<file path="src/rtl/serial_responder.sv">
// serial_responder: byte-command register file (16 x 8) answering one response byte per frame.
module serial_responder #(
  parameter int TIMEOUT = 65535
) (
  input  logic       clk,
  input  logic       rst,
  input  logic       rx_stb,
  input  logic [7:0] rx_dat,
  input  logic       rx_err,
  output logic       rx_rdy,
  output logic       tx_stb,
  output logic [7:0] tx_dat,
  input  logic       tx_rdy,
  output logic [7:0] ctl
);
  localparam int TW = $clog2(TIMEOUT + 1);
  localparam logic [TW-1:0] TMAX = TW'(TIMEOUT);
  typedef enum logic [1:0] {IDLE, DATA, RESP} state_t;
  state_t        r_state, w_next;
  logic [7:0]    r_regs [16];
  logic [3:0]    r_addr;
  logic [TW-1:0] r_timer;
  logic [7:0]    r_tx_dat, w_tx_dat;
  logic          w_acc, w_tmo, w_wr;
  assign rx_rdy = r_state != RESP;
  assign tx_stb = r_state == RESP;
  assign tx_dat = r_tx_dat;
  assign ctl    = r_regs[0];
  assign w_acc  = rx_stb & rx_rdy;
  assign w_tmo  = r_timer == TMAX;
  always_comb begin
    w_next   = r_state;
    w_tx_dat = r_tx_dat;
    w_wr     = 1'b0;
    case (r_state)
      IDLE: if (w_acc) begin
        if (rx_err || rx_dat[6:4] != 3'b000) begin
          w_next   = RESP;
          w_tx_dat = 8'hEE;
        end else if (rx_dat[7]) begin
          w_next = DATA;
        end else begin
          w_next   = RESP;
          w_tx_dat = r_regs[rx_dat[3:0]];
        end
      end
      // Timeout takes priority: a byte landing on the expiry cycle is dropped.
      DATA: if (w_tmo) begin
        w_next = IDLE;
      end else if (w_acc) begin
        w_next   = RESP;
        w_tx_dat = rx_err ? 8'hEE : 8'hAA;
        w_wr     = !rx_err;
      end
      RESP: if (tx_rdy) w_next = IDLE;
      default: w_next = IDLE;
    endcase
  end
  always_ff @(posedge clk or negedge rst) begin
    if (!rst) begin
      r_state  <= IDLE;
      r_tx_dat <= '0;
      r_addr   <= '0;
      r_timer  <= '0;
      for (int i = 0; i < 16; i++) r_regs[i] <= '0;
    end else begin
      r_state  <= w_next;
      r_tx_dat <= w_tx_dat;
      if (r_state == IDLE && w_acc) r_addr <= rx_dat[3:0];
      if (r_state != DATA) r_timer <= '0;
      else if (!w_acc && !w_tmo) r_timer <= r_timer + 1'b1;
      if (w_wr) r_regs[r_addr] <= rx_dat;
    end
  end
endmodule

</file>
<file path="config.mk">
export PLATFORM = ihp-sg13g2
export DESIGN_NAME = serial_responder
export DESIGN_NICKNAME = d
export VERILOG_FILES = /design/src/rtl/serial_responder.sv
export SDC_FILE = /design/constraint.sdc
export NUM_CORES = 1
export LEC_CHECK = 0
export BUFFER_PORTS_ARGS = -buffer_cell sg13g2_buf_4
export CORE_MARGIN = 25
export CORE_UTILIZATION = 35
export CTS_CLUSTER_SIZE = 8
export DETAILED_ROUTE_END_ITERATION = 8
export SYNTH_ARGS = -nofsm -noshare
export SYNTH_HDL_FRONTEND = slang
export SYNTH_SLANG_ARGS = --single-unit
</file>
<file path="constraint.sdc">
create_clock -name clk -period 4 [get_ports clk]
set_input_delay 1 -clock clk [delete_from_list [all_inputs] [get_ports clk]]
set_output_delay 1 -clock clk [all_outputs]
set_load 0.05 [all_outputs]
</file>
==> results.toml, run 1 <==
[outcome]
status = "finished with violations"
violations = "fanout limit"

[clock_tree]
postCtsSetupBuffers = 0
clock_latency_ns = 0.37
cts_buffers = 49
clk_pin_slew_worst_paths_ns = 0.02
clock-sinks = 158
tritoncts = "built"
htreeDepth = 5
clock-root-buffer = "buf_8"
cts_resized = 0
cts_buffer_depth = 3
hold_buffers = 0

[worst_setup_path]
worst-path-buf-inv = 2
crit_path_start_kind = "input pin"
r2r_slack_ns = 2.05
critPathArrivalTime_ns = 2.43
critPathSlowestCell = "nand3_1"
slowest_delay_ns = 0.69
end_kind = "register"
critPathMaxFanout = 8
cp_top_family = "simple AND/OR/NAND/NOR gates"
crit_chain = "buf_4 > inv_2 > nor3_1 > nand3_1 > mux2_1"
worstSetupPathType = "input pin to register"
required_ns = 4.24

[sta]
fmax_mhz = 457.2
setup_viol = 0
period_share_pct = 54.68
drv_fanout = 1
tightest_slew_ns = 0.6880
fin_tns_setup_ns = 0
slew-limit-headroom_pct = 72.56
fin_ws_ns = 1.813
hold_viol = 0
timing.final.crit_period_ns = 2.187
drv_slew = 0
clock_skew_ns = 0.005612
rsz0062_at_grt = "false"

[layout]
antennaDiodeCount = 0
layout-drive-gt1-share_pct = 13.50
syn2layout_area_growth_pct = 10.65
final_common_cell = "dfrbpq_1"
final_nets = 650
final_cell_mix = "dfrbpq_1 (158), mux2_1 (136), buf_1 (61), buf_8 (33), mux4_1 (31)"

[placed_design]
portBuffers = 30
place.gp.congestion = 0.4731
hpwl_mm = 17.66
dp_worst_setup_slack_ns = 1.453

[global_route]
grt_overflow = 0
grt_pass1_vias = 5042
grt_first_pass_wirelength_mm = 37.25
grt_max_degree = 17
grt_use_total_pct = 5.231
antenna_found_initial = 0

[route]
drtPass1Iterations = 4
wl_per_cell_um = 38.21
wl_metal4_um = 459
ant_nets = 0
drc_errors = 0
wl_metal2_mm = 13.16
num_vias = 4644
routed_via_density = 7.290
drt_iter0_drc = 223
wirelength_mm = 24.34
wl_metal3_mm = 10.72

[die]
core_mm2 = 0.03915
die_x_um = 249.8
die_area_mm2 = 0.06238
io_pins = 31
std_cell_rows = 52
taps = 0
die-height_um = 249.8
initial_utilization_pct = 35.67

[power]
powerDensity_mw_per_mm2 = 262.8
ir_worst_vdd_uv = 2714
p_total_uw = 4061
cellLeakagePower_uw = 1.599

[yosys]
yosysWarnings = 1
post_synth.cell_area_avg_um2 = 25.03
synthCells = 558
synth_seq_cells = 158
ys_seq_area_share_pct = 55.42
ys.flop_type = "dfrbpq_1"
synthDistinctLibCells = 35
syn_nets = 571
syn_area_mm2 = 0.01397

[job]
maxCapViolations = 0

[hold_path]
worstHoldPathType = "register to register"
-- synth_stat cells, types with 2 or more instances --
library cell	count	area [um^2]
nand4_1	8	87.09
xor2_1	6	87.09
inv_1	12	65.32
nand3_1	22	199.6
and3_1	8	101.6
and4_1	5	72.58
nand3b_1	2	25.40
o21ai_1	22	199.6
buf_1	22	159.7
a221oi_1	6	87.09
buf_4	3	43.55
nor3_1	4	36.29
a22oi_1	4	43.39
dfrbpq_1	158	7740
a21oi_1	9	81.65
nand2_1	7	50.80
mux4_1	31	1181
or3_1	4	50.80
nor4_2	2	43.55
and2_1	5	45.36
buf_2	13	117.9
nor2_2	2	21.77
buf_8	21	495.3
xnor2_1	2	29.03
nand2b_1	16	145.2
nor2_1	18	130.6
mux2_1	136	2468
dlygate4sd2_1	3	43.55
-- cells by family after synthesis --
group                     synth area share (%)
and+or+nand+nor                          7.574
DFF                                      55.42
muxes                                    26.13
buffers and inverters                    7.003
AOI/OAI and AO/OA                        3.039
xor gates and xnor gates                0.8315
-- worst reg2reg max path, delay by kind of cell, from the launching register on --
kind | cells | stage delay [ns]
and+or+nand+nor | 4 | 1.32
muxes | 1 | 0.27
DFF | 1 | 0.24
-- cell type report --
cell class,instances,area (um^2)
Fill cell,2259,23700
Timing Repair Buffer,91,878.2
Clock buffer,49,1504
Multi-Input combinational cell,324,5247
Sequential cell,158,7740
Clock inverter,2,10.89
Inverter,13,72.58
-- worst paths after layout --
check                                            start                     end  cells past startpoint
worst min register to register  r_state[1]$_DFFE_PN0P_  r_state[0]$_DFFE_PN0P_                      1
worst max register to register  r_state[0]$_DFFE_PN0P_  r_regs[73]$_DFFE_PN0P_                      5
worst min-delay path            r_state[1]$_DFFE_PN0P_  r_state[0]$_DFFE_PN0P_                      1
max in group asynchronous                          rst  r_regs[49]$_DFFE_PN0P_                      5
min in group asynchronous                          rst   tx_dat[3]$_DFFE_PN0P_                      1
worst max-delay path                            rx_stb  r_regs[73]$_DFFE_PN0P_                      5
-- per-stage QoR --
step | std cells | hold slack [ns] | util [%] | instance area (um^2)
floorplan | 558 | 0.2486 | - | 13970
detailed placement | 586 | 0.2787 | 35.60 | 13940
global route | 637 | 0.3222 | 39.47 | 15450
CTS | 637 | 0.2863 | 39.47 | 15450
global placement | 586 | 0.2754 | 35.60 | 13940
finish | 637 | 0.2846 | 39.47 | 15450
-- where the power goes --
part	internal (uW)	switching, uW	total (uW)
combinational	74.5	95.1	170
sequential	2170	13.2	2180
clock	1190	525	1710
-- flip-flops by register name, indices dropped and copies added, names as in the netlist --
| signal | cells |
|---|---|
| r_state | 2 |
| r_addr | 4 |
| r_timer | 16 |
| r_regs | 120 |
| tx_dat | 8 |
| ctl | 8 |
-- layer usage --
| metal | GRT usage [%] | up-vias | share of wire [%] |
|---|---|---|---|
| Metal2 | 12.85 | 2234 | 54 |
| Metal5 | 0 | - | 0 |
| Metal4 | 0.09054 | 0 | 1.9 |
| Metal3 | 8.438 | 71 | 44 |
| Metal1 | - | 2339 | - |
Power figures use the tool's default switching activity.
==> run 2: changes to the inputs <==
==> constraint.sdc (replaced) <==
create_clock -name clk -period 1.81 [get_ports clk]
set_input_delay 0.4525 -clock clk [delete_from_list [all_inputs] [get_ports clk]]
set_output_delay 0.4525 -clock clk [all_outputs]
set_load 0.05 [all_outputs]
==> run 2 against run 1 <==
The flow still finishes with violations (fanout limit). Design area increased by 1.4%. Critical path depth unchanged. Clock-buffer cell count unchanged. Via count increased by 1.5%. Wire length increased by 1.3%. Utilization increased by 0.57 points. Setup slack got worse by 1.7 ns. Die area unchanged. Worst hold slack got worse by 0.038 ns. Sequential cell count unchanged. First-iteration DRC count decreased by 13%. Critical path type is now register to register.
==> results.toml, run 2 (synthesis gave the netlist of run 1 again) <==
[hold_path]
worstHoldPathType = "input pin to register"
hold_start = "tx_rdy"

[die]
core_mm2 = 0.03915
die_x_um = 249.8
taps = 0
std_cell_rows = 52
die_area_mm2 = 0.06238
io_pins = 31
die-height_um = 249.8
initial_utilization_pct = 35.67

[clock_tree]
postCtsSetupBuffers = 0
cts_resized = 0
cts_buffer_depth = 3
cts_buffers = 49
clock-sinks = 158
clock_latency_ns = 0.37
tritoncts = "built"
htreeDepth = 5
hold_buffers = 0
clk_pin_slew_worst_paths_ns = 0.03
clock-root-buffer = "buf_8"

[sta]
tightest_slew_ns = 0.6318
hold_viol = 0
fmax_mhz = 601.4
clock_skew_ns = 0.005992
timing.final.crit_period_ns = 1.663
drv_fanout = 1
rsz0062_at_grt = "false"
fin_tns_setup_ns = 0
drv_slew = 0
setup_viol = 0
slew-limit-headroom_pct = 74.80
period_share_pct = 91.87
hold_ws_ns = 0.2464

[power]
ir_worst_vdd_uv = 9977
powerDensity_mw_per_mm2 = 572.7
cellLeakagePower_uw = 1.582
p_total_uw = 8979

[worst_setup_path]
required_ns = 2.05
crit_path_start_kind = "register"
end_kind = "register"
critPathArrivalTime_ns = 1.91
critPathSlowestCell = "nand3_1"
crit_start = "r_state[1]$_DFFE_PN0P_"
worst-path-buf-inv = 0
slowest_delay_ns = 0.51
worstSetupPathType = "register to register"
cp_top_family = "simple AND/OR/NAND/NOR gates"
crit_chain = "nand2b_1 > nor2_1 > and3_1 > nand3_1 > mux2_1"
critPathMaxFanout = 8
r2r-start = "r_state[1]$_DFFE_PN0P_"

[job]
maxCapViolations = 0

[layout]
largest_reg_flops = 120
biggestRegsByFlops = "r_regs: 120 flops, r_timer: 16 flops"
finish.utilization_pct = 40.04
final_common_cell = "dfrbpq_1"
final_nets = 675
largest_register = "r_regs"
syn2layout_area_growth_pct = 12.25
final_cell_mix = "dfrbpq_1 (158), mux2_1 (136), buf_1 (69), buf_8 (33), buf_4 (32)"
layout-drive-gt1-share_pct = 15.56
antennaDiodeCount = 0
fillCellCount = 2274

[global_route]
grt_overflow = 0
grt_first_pass_wirelength_mm = 38.17
grt_pass1_vias = 5195
grt_max_degree = 17
grt_use_total_pct = 5.333
antenna_found_initial = 0

[placed_design]
portBuffers = 30
place.gp.congestion = 0.4742
hpwl_mm = 17.92

[route]
ant_nets = 0
num_vias = 4712
wl_metal4_um = 193
wirelength_mm = 24.67
wl_per_cell_um = 37.26
drt_iter0_drc = 194
drtPass1Iterations = 4
drc_errors = 0
wl_metal3_mm = 10.64
wl_metal2_mm = 13.83
routed_via_density = 7.118

[outcome]
violations = "fanout limit"
status = "finished with violations"
-- run 2: changes by cell type in the layout (fill, tap and decap cells not counted), sizes merged --
cell and delta:
buf +25
-- run 2: metal layers --
metal   share of wire [%]  global-route usage [%]  vias to the layer above
Metal1                  -                       -                     2385
Metal5                  0                       0                        -
Metal2                 56                   13.52                     2276
Metal3                 43                   8.339                       51
Metal4               0.78                       0                        0
-- run 2: final cells by class --
class	count	area [um^2]	area share (%)
sequential	158	7740	49.38
multi-input combinational	324	5247	33.47
clock buffer	49	1504	9.595
timing repair buffer	116	1101	7.025
inverter	13	72.58	0.4630
clock inverter	2	10.89	0.06944
-- run 2: worst paths after layout --
path                                           to  depth (start not counted)  slack (ns)
max                        r_regs[97]$_DFFE_PN0P_                          5        0.15
min                        r_state[1]$_DFFE_PN0P_                          2        0.25
max reg2reg                r_regs[97]$_DFFE_PN0P_                          5        0.15
min reg2reg                r_state[0]$_DFFE_PN0P_                          1        0.30
max in group asynchronous  r_regs[62]$_DFFE_PN0P_                          3        0.97
min in group asynchronous  r_regs[69]$_DFFE_PN0P_                          2        0.42
-- run 2: power by group --
part           switching (uW)  internal [uW]
Sequential               30.5           4790
Clock                    1150           2620
Combinational             213            173
Total                    1400           7580
-- run 2: metrics by stage --
step | area (um^2) | setup slack (ns) | std cells
6_report | 15680 | 0.1472 | 662
5_1_grt | 15680 | 0.03242 | 662
4_1_cts | 15660 | 0.1111 | 661
3_5_place_dp | 14150 | 0.05542 | 610
3_3_place_gp | 14150 | 0.1122 | 610
2_1_floorplan | 13970 | 0.3164 | 558
==> run 3: changes to the inputs <==
--- a/config.mk
+++ b/config.mk
@@ -10,6 +10,7 @@
 export CORE_UTILIZATION = 35
 export CTS_CLUSTER_SIZE = 8
 export DETAILED_ROUTE_END_ITERATION = 8
+export PLACE_DENSITY = 0.54
 export SYNTH_ARGS = -nofsm -noshare
 export SYNTH_HDL_FRONTEND = slang
 export SYNTH_SLANG_ARGS = --single-unit
==> run 3 against run 2 <==
The run still ends with fanout limit unresolved. Sequential power hardly changed. Utilization is 0.22 points higher. Via count hardly changed. Clock-buffer cell count stayed put. Sequential cell count stayed put. Register-to-register slack better by 0.16 ns. Non-clock buffer count is 6 higher. Maximum frequency is 10% higher. Critical path depth is 2 higher. Die area stayed put. Design area is 0.54% higher. Worst hold slack worse by 0.0089 ns. Critical path type unchanged. Largest cell class unchanged. Largest power group unchanged.
==> results.toml, run 3 (synthesis gave the netlist of run 1 again) <==
[outcome]
status = "finished with violations"
violations = "fanout limit"

[route]
drt_iter0_drc = 237
wl_metal3_mm = 11.75
wl_metal2_mm = 13.37
routed_via_density = 7.049
wirelength_mm = 25.38
wl_metal4_um = 261
drc_errors = 0
drtPass1Iterations = 4
ant_nets = 0
wl_per_cell_um = 38.00
num_vias = 4709

[sta]
period_share_pct = 83.19
drv_fanout = 1
slew-limit-headroom_pct = 78.11
rsz0062_at_grt = "false"
hold_viol = 0
tightest_slew_ns = 0.5489
timing.final.crit_period_ns = 1.506
drv_slew = 0
clock_skew_ns = 0.009285
fin_ws_ns = 0.3042
fmax_mhz = 664.1
setup_viol = 0
fin_tns_setup_ns = 0

[worst_setup_path]
crit_path_start_kind = "register"
r2r-start = "r_timer[13]$_DFFE_PN0P_"
end_kind = "register"
r2r_end = "ctl[7]$_DFFE_PN0P_"
crit_top_cell = "and3_1"
slowest_delay_ns = 0.23
r2r_slack_ns = 0.30
worst-path-buf-inv = 2
crit_chain = "and3_1 > and3_1 > nand2_2 > buf_1 > nand3_1 > buf_2 > mux2_1"
path_depth = 7
endpoint = "ctl[7]$_DFFE_PN0P_"
worstSetupPathType = "register to register"
critPathArrivalTime_ns = 1.75
critPathSlowestCell = "dfrbpq_1"
critPathMaxFanout = 8
required_ns = 2.05
crit_start = "r_timer[13]$_DFFE_PN0P_"
worst_r2r_path_depth = 7
cp_top_family = "simple AND/OR/NAND/NOR gates"

[placed_design]
dp_worst_setup_slack_ns = 0.1824
post_dp_cell_area_mm2 = 0.01425
hpwl_mm = 18.41
place.gp.congestion = 0.4679
portBuffers = 30
place_inst = 617

[die]
initial_utilization_pct = 35.67
die-height_um = 249.8
io_pins = 31
std_cell_rows = 52
die_area_mm2 = 0.06238
core_mm2 = 0.03915
die_x_um = 249.8
taps = 0

[layout]
syn2layout_area_growth_pct = 12.86
final_nets = 681
design_area_mm2 = 0.01576
layout.cells.non_filler = 668
largest_reg_flops = 120
biggestRegsByFlops = "r_regs: 120 flops, r_timer: 16 flops"
final_cell_mix = "dfrbpq_1 (158), mux2_1 (136), buf_1 (65), buf_8 (35)"
largest_register = "r_regs"
final_common_cell = "dfrbpq_1"
antennaDiodeCount = 0
layout-drive-gt1-share_pct = 16.92

[global_route]
grt_pass1_vias = 5248
grt_max_degree = 17
antenna_found_initial = 0
grt_use_total_pct = 5.505
grt_overflow = 0
grt_first_pass_wirelength_mm = 38.74

[clock_tree]
hold_buffers = 0
cts_buffers = 49
clock_latency_ns = 0.37
cts_buffer_depth = 3
clock-root-buffer = "buf_8"
tritoncts = "built"
clock-sinks = 158
postCtsSetupBuffers = 0
cts_resized = 0
htreeDepth = 5
clk_pin_slew_worst_paths_ns = 0.02

[power]
cellLeakagePower_uw = 1.576
p_total_uw = 9006
powerDensity_mw_per_mm2 = 571.4
ir_worst_vdd_uv = 12810

[hold_path]
worstHoldPathType = "input pin to register"
hold_start = "tx_rdy"

[job]
maxCapViolations = 0
-- run 3: per-layer routing --
metal	up-vias	track usage, %	share of wire (%)
Metal5	-	0	0
Metal4	0	0	1.0
Metal1	2393	-	-
Metal3	49	9.410	46
Metal2	2267	12.95	53
-- run 3: worst min-delay path by stage --
stage	slack [ns]	end	cells past startpoint
after floorplan	0.25	r_state[0]$_DFFE_PN0P_	1
after global placement	0.28	r_state[0]$_DFFE_PN0P_	1
after detailed placement	0.29	r_state[0]$_DFFE_PN0P_	1
after CTS	0.20	r_state[1]$_DFFE_PN0P_	2
after global routing	0.22	r_state[1]$_DFFE_PN0P_	2
final	0.24	r_state[1]$_DFFE_PN0P_	2
-- run 3: layout make-up --
| class | count | area, um^2 |
|---|---|---|
| sequential | 158 | 7740 |
| multi-input combinational | 324 | 5247 |
| fill | 2270 | 23390 |
| clock buffer | 49 | 1504 |
| clock inverter | 2 | 10.89 |
| inverter | 13 | 72.58 |
| timing repair buffer | 122 | 1187 |
-- run 3: power breakdown --
part	total (uW)	internal [uW]	switching, uW
clock network	3800	2620	1170
logic	392	175	216
registers	4820	4790	29.7
-- run 3: through the flow --
stage / hold WS (ns) / util (%)
2_1_floorplan: 0.2486 / -
3_3_place_gp: 0.2823 / 36.39
3_5_place_dp: 0.2921 / 36.39
4_1_cts: 0.2022 / 40.25
5_1_grt: 0.2195 / 40.25
6_report: 0.2375 / 40.25
-- run 3: worst reg2reg max path, stage by stage, from the launching register on --
cell and delay, ns:
dfrbpq_1 0.23, and3_1 0.15, and3_1 0.21, nand2_2 0.14, buf_1 0.17, nand3_1 0.06
buf_2 0.20, mux2_1 0.21
